**src/rtl/flash_region_loader_pkg.sv**
```systemverilog
// ============================================================================
// Module : flash_region_loader_pkg
// Brief  : Region table types and slicing helper for the boot-time copier.
// Rev    : 1.0  initial release
// ============================================================================
`default_nettype none

package flash_region_loader_pkg;

   localparam int MAX_REGIONS = 8;
   localparam int ADDR_W      = 24;
   localparam int TBL_W       = MAX_REGIONS * ADDR_W;

   typedef enum logic [2:0] {
      ST_IDLE   = 3'd0,
      ST_SELECT = 3'd1,
      ST_OPEN   = 3'd2,
      ST_LO     = 3'd3,
      ST_HI     = 3'd4,
      ST_WRITE  = 3'd5,
      ST_CLOSE  = 3'd6,
      ST_DONE   = 3'd7
   } state_t;

   typedef struct packed {
      logic [ADDR_W-1:0] src;
      logic [ADDR_W-1:0] dst;
      logic [ADDR_W-1:0] size;
   } region_t;

   // Tables are zero-padded to MAX_REGIONS entries; entry 0 sits in the LSBs.
   function automatic region_t get_region(input logic [TBL_W-1:0] src_tbl,
                                          input logic [TBL_W-1:0] dst_tbl,
                                          input logic [TBL_W-1:0] size_tbl,
                                          input logic [2:0]       idx);
      region_t r;
      r.src  = src_tbl[idx*ADDR_W +: ADDR_W];
      r.dst  = dst_tbl[idx*ADDR_W +: ADDR_W];
      r.size = size_tbl[idx*ADDR_W +: ADDR_W];
      return r;
   endfunction

endpackage

`default_nettype wire

```
**src/rtl/flash_region_loader.sv**
```systemverilog
// ============================================================================
// Module : flash_region_loader
// Brief  : Copies enabled flash regions into SD-RAM as little-endian words.
// Rev    : 1.0  initial release
// ============================================================================
`default_nettype none

module flash_region_loader
   import flash_region_loader_pkg::*;
#(
   parameter int                        NUM_REGIONS = 3,
   parameter logic [NUM_REGIONS*24-1:0] REGION_SRC  = {24'h10_0000, 24'h12_0000, 24'h1F_0000},
   parameter logic [NUM_REGIONS*24-1:0] REGION_DST  = {24'h70_0000, 24'h72_0000, 24'h77_E000},
   parameter logic [NUM_REGIONS*24-1:0] REGION_SIZE = {24'h02_0000, 24'h00_4000, 24'h00_2000},
   parameter bit                        AUTO_START  = 1'b1
) (
   input  logic                   clk,
   input  logic                   reset_n,
   input  logic                   start,
   input  logic [NUM_REGIONS-1:0] region_en,
   output logic                   busy,
   output logic                   done,
   output logic [2:0]             cur_region,
   output logic                   flash_req,
   output logic [23:0]            flash_addr,
   output logic                   flash_stop,
   input  logic                   flash_valid,
   input  logic [7:0]             flash_data,
   output logic                   flash_ready,
   output logic                   ram_wr_req,
   output logic [23:0]            ram_addr,
   output logic [15:0]            ram_data,
   output logic [1:0]             ram_be,
   input  logic                   ram_wr_ack
);

   localparam logic [TBL_W-1:0] SRC_TBL  = TBL_W'(REGION_SRC);
   localparam logic [TBL_W-1:0] DST_TBL  = TBL_W'(REGION_DST);
   localparam logic [TBL_W-1:0] SIZE_TBL = TBL_W'(REGION_SIZE);

   state_t      state_q, state_d;
   logic [3:0]  idx_q, idx_d;
   logic [23:0] rem_q, rem_d;
   logic [23:0] off_q, off_d;
   logic [7:0]  lo_q, lo_d;
   logic [7:0]  hi_q, hi_d;
   logic [1:0]  be_q, be_d;
   logic        done_q, done_d;
   logic        auto_q, auto_d;

   logic [MAX_REGIONS-1:0] en_pad;
   region_t                cur_rgn;

   assign en_pad  = MAX_REGIONS'(region_en);
   assign cur_rgn = get_region(SRC_TBL, DST_TBL, SIZE_TBL, idx_q[2:0]);

   always_ff @(posedge clk or negedge reset_n) begin
      if (!reset_n) begin
         state_q <= ST_IDLE;
         idx_q   <= '0;
         rem_q   <= '0;
         off_q   <= '0;
         lo_q    <= '0;
         hi_q    <= '0;
         be_q    <= '0;
         done_q  <= 1'b0;
         auto_q  <= AUTO_START;
      end else begin
         state_q <= state_d;
         idx_q   <= idx_d;
         rem_q   <= rem_d;
         off_q   <= off_d;
         lo_q    <= lo_d;
         hi_q    <= hi_d;
         be_q    <= be_d;
         done_q  <= done_d;
         auto_q  <= auto_d;
      end
   end

   always_comb begin
      state_d = state_q;
      idx_d   = idx_q;
      rem_d   = rem_q;
      off_d   = off_q;
      lo_d    = lo_q;
      hi_d    = hi_q;
      be_d    = be_q;
      done_d  = done_q;
      auto_d  = auto_q;
      case (state_q)
         ST_IDLE: begin
            if (start || auto_q) begin
               state_d = ST_SELECT;
               idx_d   = '0;
               done_d  = 1'b0;
               auto_d  = 1'b0;
            end
         end
         ST_SELECT: begin
            if (idx_q == 4'(NUM_REGIONS)) begin
               state_d = ST_DONE;
               done_d  = 1'b1;
            end else if (!en_pad[idx_q[2:0]] || (cur_rgn.size == '0)) begin
               idx_d = idx_q + 4'd1;
            end else begin
               rem_d   = cur_rgn.size;
               off_d   = '0;
               state_d = ST_OPEN;
            end
         end
         ST_OPEN: state_d = ST_LO;
         ST_LO: begin
            if (flash_valid) begin
               lo_d  = flash_data;
               hi_d  = 8'h00;
               rem_d = rem_q - 24'd1;
               if (rem_q == 24'd1) begin
                  be_d    = 2'b01;
                  state_d = ST_WRITE;
               end else begin
                  state_d = ST_HI;
               end
            end
         end
         ST_HI: begin
            if (flash_valid) begin
               hi_d    = flash_data;
               rem_d   = rem_q - 24'd1;
               be_d    = 2'b11;
               state_d = ST_WRITE;
            end
         end
         ST_WRITE: begin
            if (ram_wr_ack) begin
               off_d   = off_q + 24'd2;
               state_d = (rem_q == '0) ? ST_CLOSE : ST_LO;
            end
         end
         ST_CLOSE: begin
            idx_d   = idx_q + 4'd1;
            state_d = ST_SELECT;
         end
         ST_DONE: state_d = ST_IDLE;
         default: state_d = ST_IDLE;
      endcase
   end

   // Word outputs are gated to the WRITE state so the port reads zero otherwise.
   always_comb begin
      busy        = (state_q != ST_IDLE) && (state_q != ST_DONE);
      done        = done_q;
      cur_region  = busy ? idx_q[2:0] : 3'd0;
      flash_req   = (state_q == ST_OPEN);
      flash_addr  = (state_q == ST_OPEN) ? cur_rgn.src : 24'd0;
      flash_stop  = (state_q == ST_CLOSE);
      flash_ready = (state_q == ST_LO) || (state_q == ST_HI);
      ram_wr_req  = (state_q == ST_WRITE);
      ram_addr    = ram_wr_req ? (cur_rgn.dst + off_q) : 24'd0;
      ram_data    = ram_wr_req ? {hi_q, lo_q} : 16'd0;
      ram_be      = ram_wr_req ? be_q : 2'b00;
   end

endmodule

`default_nettype wire

```
**config.mk**
```make
export PLATFORM = ihp-sg13g2
export DESIGN_NAME = flash_region_loader
export DESIGN_NICKNAME = d
export VERILOG_FILES = /design/src/rtl/flash_region_loader_pkg.sv /design/src/rtl/flash_region_loader.sv
export SDC_FILE = /design/constraint.sdc
export NUM_CORES = 1
export LEC_CHECK = 0
export BUFFER_PORTS_ARGS = -buffer_cell sg13g2_buf_2
export CAP_MARGIN = 10
export CORE_ASPECT_RATIO = 1.1
export CORE_MARGIN = 20
export CORE_UTILIZATION = 25
export CTS_CLUSTER_DIAMETER = 80
export DETAILED_ROUTE_END_ITERATION = 10
export GPL_ROUTABILITY_DRIVEN = 0
export PLACE_DENSITY = 0.5
export SYNTH_ARGS = -nofsm -noshare
export SYNTH_HDL_FRONTEND = slang
export SYNTH_SLANG_ARGS = --single-unit
```
**constraint.sdc**
```tcl
create_clock -name clk -period 1.4 [get_ports clk]
set_clock_uncertainty 0.2 [all_clocks]
set_input_delay 0.28 -clock clk [delete_from_list [all_inputs] [get_ports clk]]
set_output_delay 0.28 -clock clk [all_outputs]
set_load 0.02 [all_outputs]
```
Yosys cells after proc, flatten, opt, wreduce, memory -nomap -nowiden
Index checks and enable logic that the tools add are counted.
Widths: inputs -> output; s select.
- bits in registers: 75
- input port bits: 16
- reduce and logical (&&, ||, !) cells: 24
- order comparisons: 1
- muxes and demuxes: 38
- add/subtract/negate cells: 4
- multiply operators: 1
- shifts and indexed selects: 3
- equal/unequal tests: 21
- operators by type and width (cell ; number):
    $shiftx 192x9->24 const A ; 3
    $mux 24 ; 8
    $pmux 24 s2 ; 2
    $logic_not 24->1 ; 2
    $add 24x2->24 const B ; 1
    $add 24x24->24 ; 1
    $eq 24x1->1 const B ; 1
    $mux 3 ; 8
    $pmux 3 s8 ; 1
    $sub 24x1->24 const B ; 1
    $mux 16 ; 1
    $mux 8 ; 2
    $ne 2x2->1 const B ; 8
    $pmux 8 s2 ; 1
    $reduce_and 4->1 ; 4
    $eq 3x3->1 const B ; 4
    $mux 4 ; 3
    $pmux 4 s3 ; 1
    $mux 2 ; 4
    $reduce_bool 2->1 ; 4
    $eq 3x2->1 const B ; 2
    $ne 3x3->1 const B ; 2
    $reduce_and 3->1 ; 2
    $reduce_bool 3->1 ; 2
    17 further kinds ; 24

Depth between registers and ports, before layout
Gate-level depths: netlist of the first run.
- depth after elaboration: 7
- gate-level depth with buffers: 9
- depth with buffers taken out: 5

Least setup slack after synthesis of the first run
No wires, ideal clock.
- kind: flip-flop to output port
- start: reg off_q[14]
- end: out ram_addr[22]
- slack: -0.188 ns
- cell stages (with the launch flop): 8
- data required time: 0.920 ns
- arrival time: 1.108 ns
- cell sequence: dfrbpq_1 buf_1 or4_1 or3_1 nand3_1 buf_1 nand3_1 mux2_1
- cells in the longest elaborated chain, start to end: 2
- ends and longest elaborated chain (element ; RTL line ; RTL):
    from (decl) ; flash_region_loader.sv:44 ; logic [23:0] off_q, off_d;
    from (signal assigned) ; flash_region_loader.sv:62 ; off_q <= '0;
    from (signal assigned) ; flash_region_loader.sv:72 ; off_q <= off_d;
    $add 24x24->24 ; flash_region_loader.sv:159 ; ram_addr = ram_wr_req ? (cur_rgn.dst + off_q) : 24'd0;
    $mux 24 ; flash_region_loader.sv:159 ;
    to (decl) ; flash_region_loader.sv:31 ; output logic [23:0] ram_addr,
No other way between the ends.

Worst setup path in the final report of the first run
- start: reg off_q[13]
- end: out ram_addr[18]
The elaborated chain is that of the path after synthesis.

==> results by stage, run 1 <==
Worst hold path:
- In this run the worst hold path is classified as input port to async pin.

Yosys:
- The leading register cell type out of synthesis is sg13g2_dfrbpq_1.
- The sequential share of the synthesized area is 44.6%.
- Counting flops and latches in the post-synthesis netlist gives 74.
- The number of different library cells in the post-synthesis netlist is 33.
- Synthesis handed over a netlist of 539 instances.
- The share of the synthesized area in the top cell type is 44.6%.
- The area of the mapped netlist is 0.00812 mm2.
- The synthesized design spends more area on one cell type than any other, namely sg13g2_dfrbpq_1.
- After synthesis, the cell types taking the most area are sg13g2_dfrbpq_1 (45%), sg13g2_nor2_1 (5.1%), sg13g2_and2_1 (4.8%).
- For this run, the number of Yosys warnings is 1.
- Dividing the synthesized area by the synthesized cell count gives 15.1 um2.

Timing:
- The relative slew slack is 90.5%.
- The setup TNS after final layout is -17.96 ns.
- The worst path uses 132% of the clock period.
- The number of max-fanout violations in the final report is 1.
- The slew at the pin with the worst max-slew slack is 0.237 ns.
- Based on the critical path, the design can be clocked at up to 542 MHz.
- The tightest hold path in the finished design has a slack of 0.0718 ns.
- Counting I/O delays and the setup requirement, the final critical path takes 1.85 ns.
- The final-report max-slew violation count was 0.
- The final number of hold-violating endpoints is 0.
- Setup repair after global routing could not meet its margin everywhere.
- Setup violations remaining at the end of the flow were counted as 106.
- In the post-route analysis, the smallest setup slack over all paths is -0.445 ns.

Job:
- Across the run, the number of max-cap violations was 0.

Power and ir drop:
- In this run the static leakage power is 1.28 uW.
- VDD sags by at most 12,700 uV.
- The areal power density over the cells is 947 mW/mm2.

Clock network:
- The CTS H-tree depth is 4.
- No sink is reached through more buffers than the 2 on the longest clock path.
- The insertion delay to the later sink of the worst-skew pair is 0.30 ns.
- TritonCTS built the clock tree.
- Counting the buffers created by CTS gives 17.
- For this design, the sink count on the clock tree is 74.
- The clock-pin slew on the worst setup and hold paths is 0.03 ns.
- Clock tree synthesis selected as its root buffer the cell sg13g2_buf_8.

Placement:
- Once detailed placement completed, the half-perimeter wirelength came to 15,600 um.
- The count of buffers added on input and output ports is 70.

Floorplan:
- Across the placement rows, the number of tap cells is 0.
- The count of pins on the block boundary is 91.
- The die covers 0.0485 mm2.
- The area of the core region is 0.0317 mm2.
- The effective utilization at floorplan is 25.6%.
- The y dimension of the die is 229 um.
- The floorplan has 49 rows.
- The chip width is 212 um.

Final layout:
- The top cell types in the final layout, fill and taps aside, are sg13g2_buf_1 (128), sg13g2_buf_2 (79), sg13g2_buf_8 (75).
- The post-route netlist has 36.2% of its cells at a drive strength greater than 1.
- The leading cell type in the layout, fill and taps excluded is sg13g2_buf_1.
- The relative area change from synthesis to final layout is 66.0%.
- 0 antenna diodes ended up in the layout.
- The total number of nets in the final design is 848.

Critical path:
- The logic depth of the worst register-to-register path is 12.
- The required time of the critical path is 0.92 ns.
- The worst-case register-to-register setup slack is -0.23 ns.
- The critical path's most frequent cell is sg13g2_buf_2.
- The worst register-to-register path ends at rem_q[20]$_DFFE_PN0P_.
- The largest individual stage delay along the critical path comes from the cell sg13g2_or4_1.
- The path type of the worst setup path is flip-flop to primary output.
- The arrival time of data at the critical path endpoint is 1.37 ns.
- In this run the critical register-to-register path is launched from state_q[1]$_DFFE_PN0P_.
- The critical path contains buffers and inverters numbering 3 combined.
- In this design, the stage delay of the slowest critical-path cell is 0.22 ns.
- Of all nets on the critical path, the largest fanout is 2.
- The critical path startpoint is off_q[13]$_DFFE_PN0P_.
- STA classifies the critical path endpoint as a primary output.
- The kind of cell with the highest combined delay along the critical path is simple AND/OR/NAND/NOR gates.
- The startpoint class of the critical path is a flip-flop.
- Walking the worst path, the cells encountered are or4_1 -> buf_2 -> buf_8 -> nor3_2 -> o21ai_1 -> xor2_1 -> nor2_1 -> buf_2.

Global routing:
- The number of antenna violations at the first check in global routing is 0.
- The total overflow left after global routing is 0.
- The number of global-route vias before repair was 4,848.
- The pin count of the biggest net entering global routing is 17.
- The first global-routing pass estimated 32,900 um of wire.
- Global routing consumed, over all layers together, 5.89% of the routing resources.

Routing:
- Dividing the detail-routed wire length by the instance count gives 26.2 um.
- For this run, design rule violations remaining after detail routing come to 0.
- The topmost layer with routed signal wires is Metal4.
- In this run, the number of DRC markers left after iteration 0 of detailed routing was 226.
- The via count is 4,796.
- The remaining antenna violation count is 0.
- The routed length on Metal2 is 12,800 um.
- The detailed-route vias per instance is 5.74.
- The detailed-router iteration count before antenna repair is 4.
- The length of routed Metal4 wiring is 708 um.
- The total detailed-routing wirelength is 21,900 um.
- The routed length on Metal3 is 8430 um.

Status:
- The run finished, with violations left.
- The checks that failed: max-fanout violations, negative setup slack.
-- per-layer routing --
metal,global-route usage (%),up-vias
Metal2,15.7,2247
Metal5,0,-
Metal1,-,2449
Metal4,0.259,0
Metal3,8.55,100
-- logic make-up (layout without fill, tap and decap cells) --
logic type             Yosys count  count (layout)  synth area share (%)
XOR/XNOR                        33              33                  5.90
AND/OR/NAND/NOR                251             251                  28.3
other                            1              20                0.0894
buffers and inverters           87             365                  8.15
flip-flops                      74              74                  44.6
AO/OA/AOI/OAI                   78              78                  9.60
multiplexers                    15              15                  3.35
-- timing repair --
action                                  in CTS  in global routing
resized for setup                          165                 90
pin swaps                                   67                 74
endpoints found under the setup margin      81                125
hold buffers                                 8                  0
endpoints found under the hold margin       16                  0
setup buffers                               65                 38
-- sequential cells by signal (all words and copies together), names as in the netlist --
name and count:
hi_q 8, rem_q 24, auto_q 1, off_q 23
done 1, be_q 2, lo_q 8, state_q 3
idx_q 4
-- synth_stat cells, types with 3 or more instances --
cell type	instances
sg13g2_nand2_1	30
sg13g2_a21oi_1	29
sg13g2_buf_4	3
sg13g2_nor2_1	57
sg13g2_nand3b_1	4
sg13g2_nand2b_1	5
sg13g2_nand4_1	18
sg13g2_or4_1	5
sg13g2_nor2b_1	7
sg13g2_nor3_1	21
sg13g2_a21o_1	12
sg13g2_dfrbpq_1	74
sg13g2_nand3_1	29
sg13g2_inv_1	26
sg13g2_nor4_1	11
sg13g2_xor2_1	25
sg13g2_or2_1	6
sg13g2_buf_8	3
sg13g2_mux2_1	15
sg13g2_o21ai_1	23
sg13g2_or3_1	8
sg13g2_nor4_2	3
sg13g2_xnor2_1	8
sg13g2_buf_1	51
sg13g2_a22oi_1	13
sg13g2_and2_1	43
sg13g2_buf_2	4
-- worst max-delay path by stage --
stage	depth (start not counted)	endpoint	slack (ns)
finish	8	ram_addr[18]	-0.45
global route	6	ram_addr[22]	-0.51
CTS	7	ram_addr[18]	-0.41
detailed placement	7	ram_addr[18]	-0.1
global placement	7	ram_addr[21]	-0.09
floorplan	7	ram_addr[22]	-0.11
-- per-stage QoR --
stage               util [%]  cell area (um2)  setup slack [ns]  cells  power [uW]
floorplan                  -             8370            -0.107    558        6270
global placement        31.3             9920           -0.0914    730        7660
detailed placement      31.3             9940           -0.0958    732        7720
CTS                     40.1            12700            -0.410    823       12000
global route            42.5            13500            -0.514    836       13400
finish                  42.5            13500            -0.445    836       12800
-- worst reg2reg max path: stages (launching register included) --
cell,delay (ns)
sg13g2_dfrbpq_2,0.20
sg13g2_buf_8,0.08
sg13g2_buf_16,0.07
sg13g2_nand3b_1,0.12
sg13g2_o21ai_1,0.11
sg13g2_buf_8,0.14
sg13g2_buf_16,0.08
sg13g2_nand4_1,0.09
sg13g2_buf_2,0.11
sg13g2_buf_1,0.07
sg13g2_nand3b_1,0.11
sg13g2_buf_1,0.09
sg13g2_o21ai_1,0.03
-- power by group --
group | internal [uW] | total (uW) | switching [uW]
combinational | 3580 | 6250 | 2670
clock | 1720 | 2470 | 748
sequential | 3790 | 4050 | 255
total | 9090 | 12800 | 3680
-- area by class of cell --
cell class | instances | area (um2)
clock buffers | 17 | 749
clock inverters | 6 | 32.7
fillers | 1885 | 18300
inverters | 26 | 161
multi-input cells | 377 | 4230
flip-flops and latches | 74 | 3640
tie cells | 20 | 145
repair buffers | 316 | 4530
Power figures use the tool's default switching activity.
==> inputs of run 2 (changes only) <==
RECOVER_POWER = 50   (was not set)
==> results by stage, run 2 (synthesized netlist as in run 1, its figures left out) <==
Routing:
- The via count is 4,800.
- Summed over all layers, the routed wires come to 22,000 um.
- In the routed design, unresolved DRC markers number 0.
- The detailed-route vias per instance is 5.74.
- After the first detailed-routing iteration, the DRC count stood at 234.
- The pre-antenna-repair detailed-routing pass consisted of 4 iterations.
- The final routed wire length divided by cell count is 26.3 um.
- In this run the remaining antenna-violating nets after routing total 0.

Worst hold path:
- The min-delay analysis places its worst path in the category flip-flop to flip-flop.
- In this run the most critical hold path is launched from be_q[0]$_DFFE_PN0P_.
- The worst hold path terminates at be_q[0]$_DFFE_PN0P_.
- Counting instances, the worst hold path has a depth of 1.

Critical path:
- The startpoint class of the critical path is a flip-flop.
- The kind of end point of the critical path is a primary output.
- The worst-case register-to-register setup slack is -0.22 ns.
- The arrival time of data at the critical path endpoint is 1.36 ns.
- In this run the worst path has a maximum fanout of 2.
- The required time of the critical path is 0.92 ns.
- The path type of the worst setup path is flip-flop to primary output.
- The startpoint identified for the worst register-to-register timing path is state_q[1]$_DFFE_PN0P_.
- In this run the critical register-to-register path is captured at rem_q[20]$_DFFE_PN0P_.
- The logic depth of the worst register-to-register path is 12.

Timing:
- The number of max-fanout violations in the final report is 1.
- The final-report max-slew violation count is 0.
- The final hold slack is 0.0880 ns.
- Measured against its own limit, the worst slew margin works out to 89.1%.
- The slew at the pin with the worst max-slew slack is 0.273 ns.
- The achievable clock frequency is 543 MHz.
- Setup repair after global routing could not meet its margin everywhere.
- Once routing completed, OpenROAD measured the worst setup slack at -0.443 ns.
- The final number of hold-violating endpoints came to 0.
- The post-route fraction of the period consumed by the critical path is 132%.
- The worst path in the final design needs a cycle of 1.84 ns, including I/O delays and setup.
- The final count of negative-setup-slack endpoints is 115.

Floorplan:
- The effective utilization at floorplan is 25.6%.
- The chip width is 212 um.
- The core region is 0.0317 mm2.
- The y dimension of the die is 229 um.
- The flow inserted 0 tap cells.
- After floorplanning, the core was divided into 49 placement rows.
- During I/O placement, the number of pins put on the boundary was 91.
- The floorplan step defined a die boundary enclosing 0.0485 mm2.

Job:
- Max-cap violations in this run came to 0.

Final layout:
- After the last flow step, the layout net total stands at 848.
- The relative area change from synthesis to final layout is 65.3%.
- The fill cell instance count of the final layout is 1,891.
- Leaving out fill and tap cells, the most frequent cell in the layout is sg13g2_buf_1.
- The footprint of the flip-flops and latches is 0.00364 mm2.
- The number of flip-flops under the largest register name is 24.
- rem_q holds more flip-flops than any other register.
- The area of the multi-input gates is 0.00423 mm2.
- The largest registers in the layout are rem_q x24, off_q x23.
- Leaving out fill and tap cells, the most frequent cells in the layout are sg13g2_buf_1 (135), sg13g2_buf_2 (76), sg13g2_buf_8 (72).
- The total inserted antenna cells is 0.
- The fraction of final layout cells with drive strength greater than 1 is 35.4%.

Clock network:
- The CTS H-tree depth is 4.
- The CTS tree is done.
- The number of clock sinks is 74.
- The longest clock path from root to sink contains 2 buffers.
- Clock-pin slew was measured on the worst setup and hold paths at 0.03 ns.
- The root buffer cell chosen for the clock tree is sg13g2_buf_8.
- The CTS buffer count is 17.
- The later pin in the worst-skew pair is clocked with a latency of 0.30 ns.

Power and ir drop:
- The peak supply drop is 12,700 uV.
- The standby leakage power is 1.28 uW.
- In this run the power density over the cells is 951 mW/mm2.
- The share of total power dissipated in combinational logic is 48.9%.
- The cell-internal power is 9080 uW.
- The switching power total is 3680 uW.
- The completed layout was analyzed and its total power is 12,800 uW.
- The clock share of power is 19.3%.
- Registers are responsible for 31.7% of the overall power.
- The net switching share of the total power is 28.8%.

Global routing:
- The number of antenna violations at the first check in global routing is 0.
- The first global-routing pass estimated 32,900 um of wire.
- The pin count of the biggest net entering global routing is 17.
- The number of global-route vias before repair is 4,848.
- The remaining global-route overflow is 0.
- Global routing consumed, over all layers together, 5.89% of the routing resources.

Placement:
- The wire-length estimate of the detail-placed layout is 15,600 um.
- The count of input and output buffers is 70.

Status:
- The checks that failed: max-fanout violations, negative setup slack.
- The flow ran to the end, but the final reports show violations.
-- run 2: layout make-up --
class / count / area share [%]
Sequential cell: 74 / 27.1
Timing Repair Buffer: 316 / 33.3
Multi-Input combinational cell: 377 / 31.5
Tie cell: 20 / 1.08
Clock buffer: 17 / 5.58
Clock inverter: 6 / 0.243
Inverter: 26 / 1.20
-- run 2: worst max-delay path by stage --
| stage | end | startpoint |
|---|---|---|
| floorplan | ram_addr[22] | off_q[13]$_DFFE_PN0P_ |
| global placement | ram_addr[21] | idx_q[1]$_DFFE_PN0P_ |
| detailed placement | ram_addr[18] | off_q[13]$_DFFE_PN0P_ |
| CTS | ram_addr[18] | off_q[15]$_DFFE_PN0P_ |
| global route | ram_addr[22] | off_q[15]$_DFFE_PN0P_ |
| finish | ram_addr[18] | off_q[13]$_DFFE_PN0P_ |
-- run 2: timing repair --
item | in CTS | in global routing
endpoints found under the setup margin | 81 | 125
pin swaps | 67 | 74
gates resized for setup | 165 | 90
setup buffers | 65 | 38
hold endpoints to repair | 16 | 0
hold buffers | 8 | 0
-- run 2: power groups by stage --
stage | clock network, uW | logic [uW] | registers, uW
final | 2470 | 6250 | 4050
after global routing | 2610 | 6640 | 4100
after CTS | 2510 | 5450 | 4030
after detailed placement | 0 | 3690 | 4030
after global placement | 0 | 3640 | 4020
after floorplan | 0 | 2260 | 4010
-- run 2: through the flow --
step,setup TNS (ns),cell area [um2],utilization (%),std cells,worst slack (ns)
floorplan,-0.357,8370,-,558,-0.107
global placement,-1.00,9920,31.3,730,-0.0914
detailed placement,-3.17,9940,31.3,732,-0.0958
CTS,-17.41,12700,40.1,823,-0.410
global route,-26.26,13400,42.3,836,-0.514
finish,-18.05,13400,42.3,836,-0.443
-- run 2: per-layer routing --
metal   wire (um)  GRT usage (%)  share of wire (%)
Metal5          0              0                  0
Metal4        671          0.259                3.1
Metal2      12800           15.7                 59
Metal3       8440           8.55                 38
-- run 2: worst max-delay path, cell delays in order, from the launching register on --
cell,delay [ns]
sg13g2_dfrbpq_1,0.17
sg13g2_or4_1,0.22
sg13g2_buf_2,0.09
sg13g2_buf_8,0.08
sg13g2_nor3_2,0.07
sg13g2_o21ai_1,0.10
sg13g2_xor2_1,0.14
sg13g2_nor2_1,0.08
sg13g2_buf_2,0.11
==> inputs of run 3 (changes only) <==
--- a/config.mk
+++ b/config.mk
@@ -6,5 +6,5 @@
 export NUM_CORES = 1
 export LEC_CHECK = 0
-export BUFFER_PORTS_ARGS = -buffer_cell sg13g2_buf_2
+export BUFFER_PORTS_ARGS = -buffer_cell sg13g2_buf_1
 export CAP_MARGIN = 10
 export CORE_ASPECT_RATIO = 1.1
@@ -14,5 +14,5 @@
 export DETAILED_ROUTE_END_ITERATION = 10
 export GPL_ROUTABILITY_DRIVEN = 0
-export PLACE_DENSITY = 0.5
+export PLACE_DENSITY = 0.49
 export RECOVER_POWER = 50
 export SYNTH_ARGS = -nofsm -noshare
==> constraint.sdc (replaced) <==
create_clock -name clk -period 2.15 [get_ports clk]
set_clock_uncertainty 0.2 [all_clocks]
set_input_delay 0.43 -clock clk [delete_from_list [all_inputs] [get_ports clk]]
set_output_delay 0.43 -clock clk [all_outputs]
set_load 0.05 [all_outputs]
==> results by stage, run 3 (synthesized netlist as in run 1, its figures left out) <==
Final layout:
- The largest registers in the layout are rem_q x24, off_q x23.
- The leading cell type in the layout, fill and taps excluded is sg13g2_buf_1.
- The register with the most flip-flops in the final layout is rem_q.
- The number of flip-flops under the largest register name is 24.
- In the layout the commonest cells are sg13g2_buf_1 (85), sg13g2_dfrbpq_1 (69), sg13g2_nor2_1 (57).
- After routing the design area is 0.0101 mm2.
- The total number of nets in the final design is 665.
- The repair_antennas step left the layout with diodes totalling 0.
- Cells with a size suffix above 1 make up 11.8% of the layout.
- The relative area change from synthesis to final layout is 24.8%.
- The post-layout utilization of the core is 31.9%.

Worst hold path:
- The class of the tightest hold or removal check is flip-flop to flip-flop.

Routing:
- In the routed design, unresolved DRC markers number 0.
- Before antenna repair, the detailed router went through 4 iterations.
- After detailed routing, the average wire length per cell comes to 28.5 um.
- Dividing the detail-routed via count by the number of cells gives 6.21.
- In this run the remaining antenna-violating nets after routing total 0.
- The total detailed-routing wirelength is 18,600 um.
- The via count is 4,058.
- The detailed router finished its first iteration with 185 violations.

Timing:
- The number of max-fanout violations in the final report is 1.
- The worst path in the final design needs a cycle of 2.07 ns, including I/O delays and setup.
- For this run, the top clock speed supported by timing is 483 MHz.
- The slew at the pin with the worst max-slew slack is 0.364 ns.
- Measured against its own limit, the worst slew margin works out to 85.5%.
- The final count of negative-setup-slack endpoints is 0.
- The final number of hold-violating endpoints is 0.
- The final-report max-slew violation count is 0.
- In the finished design, the share of the clock period the worst path needs comes to 96.2%.
- Setup repair after global routing could not meet its margin everywhere.
- Summed over all failing endpoints, the final setup total negative slack is 0 ns.

Floorplan:
- The effective utilization at floorplan is 25.6%.
- The well-tap cell count is 0.
- In this run the count of I/O pins placed on the die edge is 91.
- The region available for standard cell placement spans 0.0317 mm2.
- The total die area is 0.0485 mm2.
- The floorplan has 49 rows.
- The die is 229 um tall.
- The chip width is 212 um.

Status:
- The run finished, with violations left.
- The final reports fail on max-fanout violations.

Critical path:
- The worst stage delay on the critical path is 0.22 ns.
- The critical-path cell with the highest stage delay is sg13g2_or4_1.
- The path type of the worst setup path is flip-flop to primary output.
- Counting stages on the worst path, the most repeated cell is sg13g2_nand3_1.
- For flop-to-flop paths, the worst setup slack is 0.35 ns.
- STA puts the critical path data required time at 1.52 ns.
- In this run the worst path has a maximum fanout of 8.
- Traced cell by cell, the critical path runs through or4_1 -> or3_1 -> nand3_1 -> nand3_1 -> mux2_1 -> buf_8.
- The kind of end point of the critical path is a primary output.
- The kind of cell with the highest combined delay along the critical path is simple AND/OR/NAND/NOR gates.
- The number of buffer and inverter stages on the critical path is 1.
- The startpoint class of the critical path is a flip-flop.
- The arrival time of data at the critical path endpoint is 1.44 ns.

Clock network:
- The cell sitting at the root of the clock tree is a sg13g2_buf_8.
- TritonCTS created 17 clock buffers.
- The maximum buffer depth of the clock tree is 2.
- Counting every sink on the clock net gives 74.
- In this run the number of H-tree levels came out at 4.
- TritonCTS built the clock tree.
- After clock tree synthesis, the clock-pin slew on the worst setup and hold paths is 0.03 ns.
- At the later pin of the worst-skew pair, clock insertion delay measures 0.30 ns.

Placement:
- Buffers placed on the I/O ports in this run total 70.
- The post-detailed-placement half-perimeter wirelength is 15,000 um.
- The standard cell area after detailed placement is 0.00926 mm2.

Power and ir drop:
- The standby leakage power is 1.41 uW.
- Power spread over the standard cell area amounts to 653 mW/mm2.
- The peak supply drop is 10,700 uV.

Global routing:
- The global routing stage identified its most utilized layer as Metal2.
- Global routing used 0.518% of the available Metal4 tracks.
- For this run the aggregate overflow at the end of global routing stands at 0.
- The global routing usage on Metal3 is 7.70%.
- The number of antenna violations at the first check in global routing is 0.
- The pin count of the biggest net entering global routing is 17.
- The number of global-route vias before repair came to 4,069.
- Global routing consumed, on the Metal2 layer, 13.3% of the routing resources.
- The global-route wire length before repair is 28,300 um.
- The total routing usage reported by global routing is 5.19%.

Job:
- The count of maximum capacitance violations is 0.
## run 3: cell count changes in the layout (fill, tap and decap cells not counted), sizes merged
cell / previous run / this run
buf: 325 / 150
dlygate4sd3: 8 / 0
## run 3: area by class of cell
class	count	area (um2)
flip-flops and latches	74	3630
repair buffers	133	1610
clock buffers	17	749
inverters	26	143
fillers	2098	21600
tie cells	20	145
clock inverters	6	32.7
multi-input cells	377	3820
## run 3: worst paths after layout
check	cells past startpoint	startpoint	endpoint
max	6	off_q[14]$_DFFE_PN0P_	ram_addr[22]
min	1	be_q[0]$_DFFE_PN0P_	be_q[0]$_DFFE_PN0P_
max reg2reg	6	idx_q[0]$_DFFE_PN0P_	state_q[1]$_DFFE_PN0P_
min reg2reg	1	be_q[0]$_DFFE_PN0P_	be_q[0]$_DFFE_PN0P_
max in group asynchronous	3	reset_n	idx_q[1]$_DFFE_PN0P_
min in group asynchronous	1	reset_n	rem_q[3]$_DFFE_PN0P_
## run 3: layer usage
layer | wire (um) | vias to the layer above
Metal5 | 24 | -
Metal4 | 870 | 5
Metal3 | 7710 | 107
Metal2 | 10000 | 1868
Metal1 | - | 2078
## run 3: power breakdown
| group | internal (uW) | switching, uW | total [uW] |
|---|---|---|---|
| Combinational | 903 | 1420 | 2320 |
| Clock | 1120 | 479 | 1600 |
| Sequential | 2460 | 238 | 2700 |
## run 3: stage by stage
stage	worst slack, ns	hold slack, ns	cells	power (uW)
6_report	0.0814	0.0856	653	6620
5_1_grt	-0.0459	0.103	653	6960
4_1_cts	0.00685	0.0866	647	6660
3_5_place_dp	0.247	0.0778	624	5030
3_3_place_gp	0.284	0.0764	623	4990
2_1_floorplan	0.0309	0.0638	558	4290
## run 3: worst reg2reg max path, delay by kind of cell, from the launching register on
kind                   cells  stage delay, ns
muxes                      1            0.16
DFF                        1            0.25
and+or+nand+nor            4            0.86
buffers and inverters      1            0.22
## run 3: repair_timing
item / 4_1_cts / 5_1_grt
resized for setup: 9 / 14
setup endpoints to repair: 7 / 18
hold buffers: 0 / 0
setup buffers: 0 / 6
pin swaps: 1 / 3
